==> src/rtl/rvj1_defines.sv <==
// Shared types and defaults for the rvj1 front end.
// Imported by the fetch unit and its buffer.
package rvj1_defines;

    localparam int unsigned XLEN = 32;
    localparam int unsigned IFU_FIFO_DEPTH = 4;
    localparam logic [XLEN-1:0] DEFAULT_BOOT_ADDR = 32'h0000_0000;

    typedef struct packed {
        logic [XLEN-1:0] pc;
        logic [XLEN-1:0] instr;
    } ifu_entry_t;

    typedef enum logic {
        S_BOOT  = 1'b0,
        S_FETCH = 1'b1
    } ifu_state_e;

endpackage

==> src/rtl/rvj1_fifo.sv <==
// Synchronous FIFO with flush and occupancy count.
// Push while full is accepted only together with a pop.
module rvj1_fifo #(
    parameter int unsigned WIDTH = 32,
    parameter int unsigned DEPTH = 4
) (
    input  logic                     clk,
    input  logic                     rst_n,
    input  logic                     push,
    input  logic [WIDTH-1:0]         wdata,
    input  logic                     pop,
    input  logic                     flush,
    output logic [WIDTH-1:0]         rdata,
    output logic                     full,
    output logic                     empty,
    output logic [$clog2(DEPTH):0]   count
);

    localparam int unsigned AW = $clog2(DEPTH);

    logic [WIDTH-1:0] mem [DEPTH];
    logic [AW-1:0]    wr_ptr;
    logic [AW-1:0]    rd_ptr;
    logic             do_push;
    logic             do_pop;

    assign full    = count == (AW+1)'(DEPTH);
    assign empty   = count == '0;
    assign do_push = push && (!full || pop);
    assign do_pop  = pop && !empty;
    assign rdata   = mem[rd_ptr];

    always_ff @(posedge clk or negedge rst_n) begin
        if (!rst_n) begin
            wr_ptr <= '0;
            rd_ptr <= '0;
            count  <= '0;
        end else if (flush) begin
            wr_ptr <= '0;
            rd_ptr <= '0;
            count  <= '0;
        end else begin
            if (do_push) begin
                wr_ptr <= wr_ptr + AW'(1);
            end
            if (do_pop) begin
                rd_ptr <= rd_ptr + AW'(1);
            end
            count <= count + (AW+1)'(do_push) - (AW+1)'(do_pop);
        end
    end

    // Storage needs no reset; occupancy alone defines what is valid.
    always_ff @(posedge clk) begin
        if (do_push && !flush) begin
            mem[wr_ptr] <= wdata;
        end
    end

endmodule

==> src/rtl/rvj1_ifu.sv <==
// Instruction fetch unit: credit-limited requests, in-order
// response buffering and redirect flush ahead of the decoder.
module rvj1_ifu
    import rvj1_defines::*;
#(
    parameter logic [XLEN-1:0] BOOT_ADDR  = DEFAULT_BOOT_ADDR,
    parameter int unsigned     FIFO_DEPTH = IFU_FIFO_DEPTH
) (
    input  logic            clk_i,
    input  logic            rstn_i,
    output logic            instr_req_o,
    output logic [XLEN-1:0] instr_addr_o,
    input  logic            instr_gnt_i,
    input  logic            instr_rvalid_i,
    input  logic [XLEN-1:0] instr_rdata_i,
    input  logic            jmp_valid_i,
    input  logic [XLEN-1:0] jmp_addr_i,
    output logic [XLEN-1:0] ifu_instr_o,
    output logic [XLEN-1:0] ifu_pc_o,
    output logic            ifu_valid_o,
    input  logic            ifu_ready_i
);

    localparam int unsigned CW = $clog2(FIFO_DEPTH) + 1;

    ifu_state_e      state;
    logic [XLEN-1:0] fetch_pc;
    logic [XLEN-1:0] resp_pc;
    logic [XLEN-1:0] jmp_target;
    logic [CW-1:0]   outstanding_cnt;
    logic [CW-1:0]   discard_cnt;
    logic [CW-1:0]   fifo_count;
    logic [CW:0]     credit_used;
    logic            fifo_full;
    logic            fifo_empty;
    logic            fire;
    logic            drop;
    logic            push;
    logic            pop;
    ifu_entry_t      push_entry;
    ifu_entry_t      head;
    logic            unused_jmp_lsbs;

    assign jmp_target      = {jmp_addr_i[XLEN-1:2], 2'b00};
    assign unused_jmp_lsbs = ^jmp_addr_i[1:0];

    // Buffered plus in-flight never exceeds the buffer size,
    // so every response is guaranteed a slot.
    assign credit_used = {1'b0, outstanding_cnt} + {1'b0, fifo_count};
    assign instr_req_o = (state == S_FETCH) && !jmp_valid_i &&
                         (credit_used < (CW+1)'(FIFO_DEPTH));
    assign instr_addr_o = fetch_pc;
    assign fire         = instr_req_o && instr_gnt_i;

    assign drop = discard_cnt != '0;
    assign push = instr_rvalid_i && !drop && !jmp_valid_i;
    assign pop  = ifu_valid_o && ifu_ready_i;

    assign push_entry.pc    = resp_pc;
    assign push_entry.instr = instr_rdata_i;

    assign ifu_valid_o = !fifo_empty && !jmp_valid_i;
    assign ifu_instr_o = fifo_empty ? '0 : head.instr;
    assign ifu_pc_o    = fifo_empty ? '0 : head.pc;

    always_ff @(posedge clk_i or negedge rstn_i) begin
        if (!rstn_i) begin
            state <= S_BOOT;
        end else begin
            unique case (1'b1)
                jmp_valid_i:       state <= S_FETCH;
                state == S_BOOT:   state <= S_FETCH;
                default:           state <= state;
            endcase
        end
    end

    always_ff @(posedge clk_i or negedge rstn_i) begin
        if (!rstn_i) begin
            fetch_pc <= BOOT_ADDR;
            resp_pc  <= BOOT_ADDR;
        end else if (jmp_valid_i) begin
            fetch_pc <= jmp_target;
            resp_pc  <= jmp_target;
        end else begin
            if (fire) begin
                fetch_pc <= fetch_pc + XLEN'(4);
            end
            if (push) begin
                resp_pc <= resp_pc + XLEN'(4);
            end
        end
    end

    // Everything still in flight at a redirect belongs to the old path,
    // including a response landing in the redirect cycle itself.
    always_ff @(posedge clk_i or negedge rstn_i) begin
        if (!rstn_i) begin
            outstanding_cnt <= '0;
            discard_cnt     <= '0;
        end else begin
            outstanding_cnt <= outstanding_cnt + CW'(fire)
                               - CW'(instr_rvalid_i);
            if (jmp_valid_i) begin
                discard_cnt <= outstanding_cnt - CW'(instr_rvalid_i);
            end else if (instr_rvalid_i && drop) begin
                discard_cnt <= discard_cnt - CW'(1);
            end
        end
    end

    rvj1_fifo #(
        .WIDTH ($bits(ifu_entry_t)),
        .DEPTH (FIFO_DEPTH)
    ) u_fifo (
        .clk   (clk_i),
        .rst_n (rstn_i),
        .push  (push),
        .wdata (push_entry),
        .pop   (pop),
        .flush (jmp_valid_i),
        .rdata (head),
        .full  (fifo_full),
        .empty (fifo_empty),
        .count (fifo_count)
    );

    a_credit : assert property (@(posedge clk_i) disable iff (!rstn_i)
        outstanding_cnt <= CW'(FIFO_DEPTH));
    a_no_overflow : assert property (@(posedge clk_i) disable iff (!rstn_i)
        !(push && fifo_full && !pop));
    a_no_orphan_resp : assert property (@(posedge clk_i) disable iff (!rstn_i)
        !(instr_rvalid_i && outstanding_cnt == '0));

endmodule

==> config.mk <==
export PLATFORM = ihp-sg13g2
export DESIGN_NAME = rvj1_ifu
export DESIGN_NICKNAME = d
export VERILOG_FILES = /design/src/rtl/rvj1_defines.sv /design/src/rtl/rvj1_fifo.sv /design/src/rtl/rvj1_ifu.sv
export SDC_FILE = /design/constraint.sdc
export NUM_CORES = 1
export LEC_CHECK = 0
export BUFFER_PORTS_ARGS = -buffer_cell sg13g2_buf_2
export CAP_MARGIN = 0
export CORE_ASPECT_RATIO = 1.25
export CORE_MARGIN = 22
export CORE_UTILIZATION = 26
export CTS_CLUSTER_DIAMETER = 150
export DETAILED_ROUTE_END_ITERATION = 10
export HOLD_SLACK_MARGIN = 0.05
export PLACE_DENSITY_LB_ADDON = 0.12
export SYNTH_ARGS = -nofsm -noshare
export SYNTH_HDL_FRONTEND = slang
export SYNTH_SLANG_ARGS = --single-unit
==> constraint.sdc <==
create_clock -name clk_i -period 1.7 [get_ports clk_i]
set_input_delay 0.34 -clock clk_i [delete_from_list [all_inputs] [get_ports clk_i]]
set_output_delay 0.34 -clock clk_i [all_outputs]
set_load 0.03 [all_outputs]
==> impl_results.md, run 1 <==
- Outcome: completed
- Initial antenna violation count: 0
- Fmax: 634 MHz
- Worst hold path class: in -> reg
- Final setup viols: 0
- Primary FF master, synth: dfrbpq_1
- Worst-Margin Slew: 335 ps
- Routability cong.: 0.534
- Final cycle utilization of the critical path: 92.7%
- Startpoint types: flop
- Initial Utilization: 26.1%
- Count of different cell masters after synthesis: 37
- Vias in the first global route: 11500
- Fin util: 32.2%
- Largest net degree at the start of global routing: 9
- Nets: 1818
- Fin Clk Skew: 6.25 ps
- Setup CP Type: reg -> out
- H-tree level count: 3
- Fin crit period: 1580 ps
- DP Wirelength: 46800 um
- Routed wl Metal3: 29800 um
- Metal4 wire length: 210 um
- Global Route Usage Sum: 5.60%
- Pleak: 4890 nW
- RSZ-0062 raised after global routing: yes
- Largest family of logic cells by synthesized area: multiplexers
- Die area: 142000 um2
- Skew-Pair Late Insertion Delay: 280 ps
- Fraction of synthesized area in multiplexers: 25.4%
- Via density: 5.84
- Mean Syn Cell Area: 23.5 um2
- Drt total wl: 60700 um
- Final Max Slew Viols: 0
- DR iter-0 viols: 343
- Post-synthesis register bit count: 322
- Num rows: 98
- Share of layout cells above drive strength 1: 18.0%
- Pwr Density: 651 nW/um2
- Relative slew slack: 86.6%
- WL Metal2: 30700 um
- VDD IR-drop max: 4.65 mV
- Total of max-cap violations: 0
- Area of the core: 110000 um2
- Vias: 10200
- Worst EP arrival: 1240 ps
- Placed cells: 1694
- Die span in x: 341 um
- First-pass GRT wire length: 89300 um
- Seq/Total Area, Yosys: 54.9%
- Synthesis-to-layout area growth: 23.6%
- Total CTS buffers: 50
- Total grt overflow: 0
- Synth top area cells: dfrbpq_1 55%, mux2_1 17%, mux4_1 8.2%
- Max-fanout violation count: 0
- Tap cell count: 0
- CTS Buffer Depth: 3
- Die Y-Extent: 416 um
- Final std cells w/o fill: 1754
- Syn Std Cell Area: 28700 um2
- DR DRC count: 0
- CTS tree: done
- Wire length per cell: 34.6 um
- Sink Count: 322
- Final Hold Fails: 0
- Hold_ws: 239 ps
- Setup tns final: 0 ps
- DRT Pass-1 Iters: 4
- Clock slew at reported path FFs: 30 ps
- Area leader, netlist: dfrbpq_1
- Synth top area share: 54.9%
- Critical Path End Type: primary output
- Antenna cell count: 0
- Post-CTS Hold Buffers: 0
- CP Max Fanout: 5
- CTS Root Cell: buf_16
- Compound-Gate Fraction of Synth Area: 2.46%
- Cell with the most instances after synthesis: dfrbpq_1
- Boundary Pins: 168
- Syn Inst Count: 1224
- Post-route ant nets: 0
- Xor/xnor share of the synthesized area: 1.97%
- Post-synth top cells: 322 x dfrbpq_1, 272 x mux2_1, 82 x buf_1
- Port bufs: 161
- Simple-gate portion of the synthesized area: 10.2%
- WP data required: 1360 ps
- Total of warnings raised by yosys: 1
routing by layer:
layer,part of all wire (%),vias to the layer above,GRT usage (%)
Metal3,49,46,9.88
Metal5,0,-,0
Metal2,51,4693,12.8
Metal1,-,5504,-
Metal4,0.35,0,0.00601
layout make-up:
cell class	count	area, um2
fill	7027	74600
sequential	322	15800
multi-input combinational	750	11500
timing repair buffer	345	3570
clock buffer	58	2630
tie	253	1840
inverter	26	142
where the power goes:
part | switching, mW | internal [mW]
logic | 1.14 | 1.97
clock network | 2.45 | 4.96
registers | 0.531 | 12.0
path summary, 6_finish.rpt:
| path | startpoint | to | slack, ps | depth (start not counted) |
|---|---|---|---|---|
| min | jmp_addr_i[4] | resp_pc[4]$_DFFE_PN0P_ | 240 | 3 |
| max in group asynchronous | rstn_i | resp_pc[26]$_DFFE_PN0P_ | 830 | 3 |
| min in group asynchronous | rstn_i | instr_addr_o[14]$_DFFE_PN0P_ | 320 | 1 |
| min reg2reg | u_fifo.mem[3][46]$_DFFE_PP_ | u_fifo.mem[3][46]$_DFFE_PP_ | 310 | 1 |
| max | u_fifo.rd_ptr[0]$_DFFE_PN0P_ | ifu_pc_o[18] | 120 | 5 |
| max reg2reg | discard_cnt[0]$_DFFE_PN0P_ | u_fifo.mem[0][29]$_DFFE_PP_ | 170 | 8 |
placed cells by master, fill, tap and decap left out, types with 29 or more instances in the layout:
master	count
mux4_1	62
buf_16	60
nor2b_1	67
buf_2	182
xnor2_1	30
nor2_1	33
tiehi	249
buf_8	29
dfrbpq_1	319
nand2_1	46
buf_1	106
o21ai_1	41
mux2_1	272
state kept, by name, summed over array words and instances (netlist names):
| signal | flops |
|---|---|
| u_fifo.rd_ptr | 2 |
| resp_pc | 30 |
| u_fifo.wr_ptr | 2 |
| outstanding_cnt | 3 |
| u_fifo.count | 3 |
| instr_addr_o | 30 |
| discard_cnt | 3 |
| u_fifo.mem | 248 |
| state | 1 |
stage by stage:
step	total power, mW	area (um2)	setup slack, ps
finish	23.1	35500	123
floorplan	14.9	30500	114
global route	23.9	35500	-30.3
CTS	23.3	35400	0.186
detailed placement	15.8	32600	50.0
global placement	15.8	32600	63.4
logic make-up (layout without fill, tap and decap cells):
family,count (synthesis),count (layout)
DFF,322,322
and+or+nand+nor,305,305
buffers and inverters,150,429
other,2,253
muxes,334,334
AOI/OAI and AO/OA,72,72
xor gates and xnor gates,39,39
what timing repair did:
| action | CTS | global route |
|---|---|---|
| pin swaps | 1 | 1 |
| setup endpoints to repair | 63 | 60 |
| setup buffers | 2 | 0 |
| gates resized for setup | 17 | 23 |
critical path, stage by stage, from the launching register on:
cell,delay [ps]
dfrbpq_2,190
buf_8,90
buf_1,160
mux4_1,190
nor2b_1,160
buf_2,170
(Power assumes the default switching activity.)
==> run 2, diff against run 1 <==
Settings changed: MAX_ROUTING_LAYER set to Metal4, REMOVE_ABC_BUFFERS set to 1.
==> run 2 against run 1 <==
Critical endpoint is now ifu_instr_o[20]. Sequential power barely moved. First-iteration DRC count fell by 23%. Clock-buffer cell count did not move. Fmax rose by 0.93%. Clock power barely moved. Cell count did not move. Hold slack improved by 5.5 ps. Design area fell by 0.11%. Sequential share of layout area rose by 0.053 points. Flip-flop and latch count did not move. Worst setup slack improved by 14 ps. Highest routed layer unchanged. Largest cell class unchanged. Register-to-register slack improved by 80 ps.
==> impl_results.md, run 2 (synthesized netlist as in run 1, its figures left out) <==
- Hold_ws: 245 ps (+5.46 ps)
- Relative slew slack: 84.9% (-1.8 points)
- Fin Clk Skew: 7.65 ps (+1.40 ps)
- Buf/Inv on CP: 4 (+1)
- Final setup viols: 0 (unchanged)
- Hold depth: 3 (unchanged)
- RSZ-0062 raised after global routing: no
- Worst-Margin Slew: 379 ps (+43.9 ps)
- Skew-Pair Late Insertion Delay: 290 ps (about the same)
- Total grt overflow: 0 (unchanged)
- Crit-path max cell delay: 220 ps (+30 ps)
- Num rows: 98 (unchanged)
- Die area: 142000 um2 (unchanged)
- WP data required: 1360 ps (about the same)
- First-pass GRT wire length: 90600 um (+1.5%)
- Stages on the worst setup path: 6 (+1)
- Largest Register: u_fifo.mem
- Total CTS buffers: 50 (unchanged)
- Setup CP Type: reg -> out
- CTS Buffer Depth: 3 (unchanged)
- CTS tree: done
- Worst r2r src: instr_addr_o[17]$_DFFE_PN0P_
- Synthesis-to-layout area growth: 23.4%
- Fin crit period: 1560 ps (-14.5 ps)
- Sink Count: 322 (unchanged)
- Startpoint types: flop
- Die span in x: 341 um (unchanged)
- DR DRC count: 0 (unchanged)
- Pleak: 4890 nW (about the same)
- Worst hold path class: in -> reg
- DP Wirelength: 47100 um (+0.61%)
- Outcome: completed
- Max reg flops: 248 (unchanged)
- Worst reg-to-reg setup slack: 250 ps (+80 ps)
- Clock slew at reported path FFs: 20 ps (about the same)
- H-tree level count: 3 (unchanged)
- Reg2Reg Capture Point: instr_addr_o[27]$_DFFE_PN0P_
- VDD IR-drop max: 9.39 mV (+100%)
- Final cycle utilization of the critical path: 91.9% (-0.85 points)
- CP Cell Sequence: buf_8 > buf_8 > buf_4 > mux4_1 > nor2b_1 > buf_2
- Placed Area: 32600 um2 (about the same)
- Multi-input logic area: 11500 um2 (about the same)
- Boundary Pins: 168 (unchanged)
- Port bufs: 161 (unchanged)
- Hold path start: jmp_addr_i[4]
- Max-fanout violation count: 0 (unchanged)
- Most common cell after layout, fill and taps aside: dfrbpq_1
- Global Route Usage Sum: 7.88% (+2.3 points)
- Antenna cell count: 0 (unchanged)
- DRT Pass-1 Iters: 4 (unchanged)
- Slowest stage cell on the critical path: mux4_1
- Die Y-Extent: 416 um (unchanged)
- Drt total wl: 61400 um (+1.2%)
- Critical Path End Type: primary output
- Number of cells on the worst reg-to-reg path: 5 (-3)
- Share of layout cells above drive strength 1: 18.0% (unchanged)
- CP Max Fanout: 8 (+3)
- Pwr Density: 652 nW/um2 (+0.14%)
- Most frequent cells in the layout: 318 x dfrbpq_1, 272 x mux2_1, 249 x tiehi
- FILL cells: 7046 (+0.27%)
- Post-CTS Hold Buffers: 0 (unchanged)
- Via density: 5.83 (-0.18%)
- Worst EP arrival: 1220 ps (-20 ps)
- Total of max-cap violations: 0 (unchanged)
- Largest net degree at the start of global routing: 9 (unchanged)
- Initial antenna violation count: 0 (unchanged)
- Vias: 10200 (-0.18%)
- CP most frequent cell: buf_8
- Reg area: 15800 um2 (about the same)
- Wire length per cell: 35.0 um (+1.2%)
- Fmax: 640 MHz (+0.93%)
- DR iter-0 viols: 263 (-23%)
- Post-route ant nets: 0 (unchanged)
- Initial Utilization: 26.1% (unchanged)
- Vias in the first global route: 11700 (+1.6%)
- Routability cong.: 0.651 (+22%)
- Nets: 1818 (unchanged)
- Hold EP: resp_pc[4]$_DFFE_PN0P_
- CP delay by family, top: buffers and inverters
- Final Hold Fails: 0 (unchanged)
- Tap cell count: 0 (unchanged)
- Post-route cell area: 35400 um2 (-0.11%)
- CTS Root Cell: buf_16
- Area of the core: 110000 um2 (unchanged)
- Final Max Slew Viols: 0 (unchanged)
==> run 2: cell count changes in the layout (fill, tap and decap cells not counted) <==
cell | previous run | this run
buf_1 | 106 | 104
buf_8 | 29 | 31
nor2_1 | 33 | 32
nor2b_1 | 67 | 71
nor2b_2 | 8 | 4
dfrbpq_2 | 3 | 4
buf_16 | 60 | 58
nor2_2 | 0 | 1
dfrbpq_1 | 319 | 318
buf_4 | 26 | 28
==> run 2: worst max-delay path by stage <==
| stage | startpoint | end | slack, ps |
|---|---|---|---|
| 2_1_floorplan | instr_rvalid_i | u_fifo.mem[0][0]$_DFFE_PP_ | -3530 |
| 3_3_place_gp | instr_rvalid_i | u_fifo.mem[1][20]$_DFFE_PP_ | 20 |
| 3_5_place_dp | instr_rvalid_i | u_fifo.mem[1][8]$_DFFE_PP_ | 8 |
| 4_1_cts | u_fifo.rd_ptr[1]$_DFFE_PN0P_ | ifu_instr_o[27] | 0.8 |
| 5_1_grt | u_fifo.count[2]$_DFF_PN0_ | ifu_instr_o[28] | 10 |
| 6_report | u_fifo.rd_ptr[0]$_DFFE_PN0P_ | ifu_instr_o[20] | 140 |
==> run 2: repair_timing <==
action / in CTS / in global routing
setup buffers: 0 / 4
endpoints found under the setup margin: 54 / 52
cloned: 0 / 0
pin swaps: 0 / 1
gates resized for setup: 18 / 17
==> run 2: power breakdown <==
part           total (mW)  switching [mW]  internal (mW)
combinational        3.11            1.16           1.95
clock                7.42            2.46           4.96
sequential           12.6           0.531           12.0
==> run 2: worst reg2reg max path: cells and delay by family (launching register included) <==
kind | cells | stage delay (ps)
AND/OR/NAND/NOR | 4 | 950
flip-flops | 1 | 260
multiplexers | 1 | 130
==> run 2: per-layer routing <==
metal	vias to the layer above	wire length (um)	track usage [%]
Metal1	5500	-	-
Metal2	4665	30100	12.7
Metal3	60	31000	10.3
Metal4	0	338	0
Metal5	-	0	-
==> run 2: final cells by class <==
type                    instances  area share, %
inverters                      26          0.399
flip-flops and latches        322           44.5
repair buffers                345           10.0
multi-input cells             750           32.5
clock buffers                  58           7.42
tie cells                     253           5.18
==> run 2: through the flow <==
| stage | power (mW) | cells | setup slack [ps] | util (%) | TNS, ps |
|---|---|---|---|---|---|
| floorplan | 14.9 | 1351 | -3530 | - | -435000 |
| finish | 23.1 | 1754 | 138 | 32.2 | 0 |
| global placement | 15.8 | 1692 | 16.8 | 29.6 | 0 |
| detailed placement | 15.8 | 1692 | 8.12 | 29.6 | 0 |
| global route | 23.9 | 1754 | 10.8 | 32.2 | 0 |
| CTS | 23.3 | 1750 | 0.765 | 32.1 | 0 |
==> run 3, diff against run 2 <==
Settings changed: RECOVER_POWER set to 50.
==> run 3 against run 2 <==
Design area fell by 0.70%. Combinational power barely moved. Critical endpoint unchanged. Via count rose by 0.33%. Routed wire length barely moved. Die area did not move. Critical path depth did not move. Sequential share of layout area rose by 0.31 points.
==> impl_results.md, run 3 (synthesized netlist as in run 1, its figures left out) <==
- Startpoint types: flop
- Clock power share: 32.2% (about the same)
- Pleak: 4890 nW (about the same)
- Share of layout cells above drive strength 1: 15.2% (-2.9 points)
- Max reg flops: 248 (unchanged)
- Drt total wl: 61500 um (about the same)
- Net Sw Power: 4.15 mW (about the same)
- Vias: 10300 (+0.33%)
- Port bufs: 161 (unchanged)
- CP Max Fanout: 8 (unchanged)
- Nets: 1818 (unchanged)
- Setup CP Type: reg -> out
- Fmax: 640 MHz (about the same)
- Most frequent cells in the layout: 318 x dfrbpq_1, 272 x mux2_1, 249 x tiehi
- Final setup margin: 137 ps (-0.881 ps)
- Skew-Pair Late Insertion Delay: 290 ps (about the same)
- Largest Register: u_fifo.mem
- Via density: 5.85 (+0.33%)
- Total grt overflow: 0 (unchanged)
- Critical Path End Type: primary output
- VDD IR-drop max: 9.40 mV (about the same)
- Worst r2r src: u_fifo.count[2]$_DFF_PN0_
- Area of the core: 110000 um2 (unchanged)
- H-tree level count: 3 (unchanged)
- Placed cells: 1692 (unchanged)
- Pwr Density: 656 nW/um2 (+0.61%)
- Fin util: 32.0% (-0.23 points)
- Hold_ws: 243 ps (-1.12 ps)
- Reg2Reg Capture Point: u_fifo.mem[3][13]$_DFFE_PP_
- Hold depth: 3 (unchanged)
- Total CTS buffers: 50 (unchanged)
- Hold path start: jmp_addr_i[5]
- DR DRC count: 0 (unchanged)
- First-pass GRT wire length: 90600 um (unchanged)
- Final setup viols: 0 (unchanged)
- WP data required: 1360 ps (about the same)
- Global Route Usage Sum: 7.88% (unchanged)
- Sw Share: 18.0% (+0.031 points)
- Tap cell count: 0 (unchanged)
- Die span in x: 341 um (unchanged)
- Post-route ant nets: 0 (unchanged)
- CTS Root Cell: buf_16
- Num rows: 98 (unchanged)
- Sink Count: 322 (unchanged)
- Most common cell after layout, fill and taps aside: dfrbpq_1
- Crit. Startpoint: u_fifo.rd_ptr[0]$_DFFE_PN0P_
- Outcome: completed
- Largest net degree at the start of global routing: 9 (unchanged)
- Hold EP: resp_pc[5]$_DFFE_PN0P_
- Final std cells w/o fill: 1754 (unchanged)
- Initial Utilization: 26.1% (unchanged)
- Clock slew at reported path FFs: 20 ps (about the same)
- Dpl ws: 8.12 ps (unchanged)
- Vias in the first global route: 11700 (unchanged)
- Worst EP arrival: 1220 ps (about the same)
- Max-fanout violation count: 0 (unchanged)
- Total of max-cap violations: 0 (unchanged)
- Worst reg-to-reg setup slack: 160 ps (-90 ps)
- Final Hold Fails: 0 (unchanged)
- FILL cells: 7082 (+0.51%)
- Routability cong.: 0.651 (unchanged)
- Die Y-Extent: 416 um (unchanged)
- Fin crit period: 1560 ps (+0.881 ps)
- RSZ-0062 raised after global routing: no
- Die area: 142000 um2 (unchanged)
- Combinational group share of total power: 13.4% (about the same)
- DRT Pass-1 Iters: 4 (unchanged)
- Final cycle utilization of the critical path: 91.9% (about the same)
- Final Max Slew Viols: 0 (unchanged)
- Seq pwr share: 54.5% (about the same)
- CTS Buffer Depth: 3 (unchanged)
- Internal cell power: 18.9 mW (-0.13%)
- CTS tree: done
- Setup tns final: 0 ps (unchanged)
- Antenna cell count: 0 (unchanged)
- Fin Clk Skew: 7.39 ps (-0.262 ps)
- Worst-Margin Slew: 379 ps (+0.138 ps)
- Synthesis-to-layout area growth: 22.6%
- DP Wirelength: 47100 um (unchanged)
- Relative slew slack: 84.9% (about the same)
- DR iter-0 viols: 259 (-1.5%)
- Initial antenna violation count: 0 (unchanged)
- Post-CTS Hold Buffers: 0 (unchanged)
- Worst hold path class: in -> reg
- Number of cells on the worst reg-to-reg path: 7 (+2)
- Boundary Pins: 168 (unchanged)
- Wire length per cell: 35.1 um (about the same)
run 3: changes by cell type in the layout (fill, tap and decap cells not counted):
cell	delta
buf_1	+44
buf_2	-31
buf_4	-7
buf_8	-6
nand2_1	+1
nand2_2	-1
nor2b_1	+1
nor2b_2	-1
nor3_1	+2
nor3_2	-2
nor4_1	+2
nor4_2	-2
run 3: power groups by stage:
stage                     Combinational (mW)  Sequential [mW]  Clock, mW
after floorplan                         2.34             12.6          0
after global placement                  3.12             12.7          0
after CTS                               3.16             12.6       7.56
final                                   3.08             12.6       7.43
after global routing                    3.37             12.7       7.85
after detailed placement                3.12             12.7          0
run 3: what timing repair did:
action,in CTS,in global routing
setup buffers,0,4
gates resized for setup,18,17
endpoints found under the setup margin,54,52
pin swaps,0,1
run 3: area by class of cell:
cell class	instances	area [um2]	share of cell area, %
clock buffers	58	2630	7.48
inverters	26	142	0.402
multi-input cells	750	11500	32.6
flip-flops and latches	322	15800	44.8
tie cells	253	1840	5.22
repair buffers	345	3340	9.49
run 3: critical path, cell delays in order (launching register included):
cell      delay, ps
dfrbpq_2        200
buf_8           100
buf_8           110
buf_4           120
mux4_1          220
nor2b_1          70
buf_2           110
run 3: metrics by stage:
| step | power (mW) | instance area (um2) |
|---|---|---|
| final | 23.1 | 35200 |
| after global routing | 23.9 | 35200 |
| after CTS | 23.3 | 35300 |
| after detailed placement | 15.8 | 32600 |
| after global placement | 15.8 | 32600 |
| after floorplan | 14.9 | 29200 |
run 3: how the worst max path moves through the flow:
stage / to / slack [ps] / cells past startpoint
2_1_floorplan: u_fifo.mem[0][0]$_DFFE_PP_ / -3530 / 5
3_3_place_gp: u_fifo.mem[1][20]$_DFFE_PP_ / 20 / 8
3_5_place_dp: u_fifo.mem[1][8]$_DFFE_PP_ / 8 / 8
4_1_cts: ifu_instr_o[27] / 0.8 / 6
5_1_grt: ifu_instr_o[28] / 10 / 5
6_report: ifu_instr_o[20] / 140 / 6
run 3: per-layer routing:
layer	vias up	routed length [um]	track usage (%)
Metal1	5498	-	-
Metal2	4680	30000	12.7
Metal3	81	31100	10.3
Metal4	0	385	0
Metal5	-	0	-
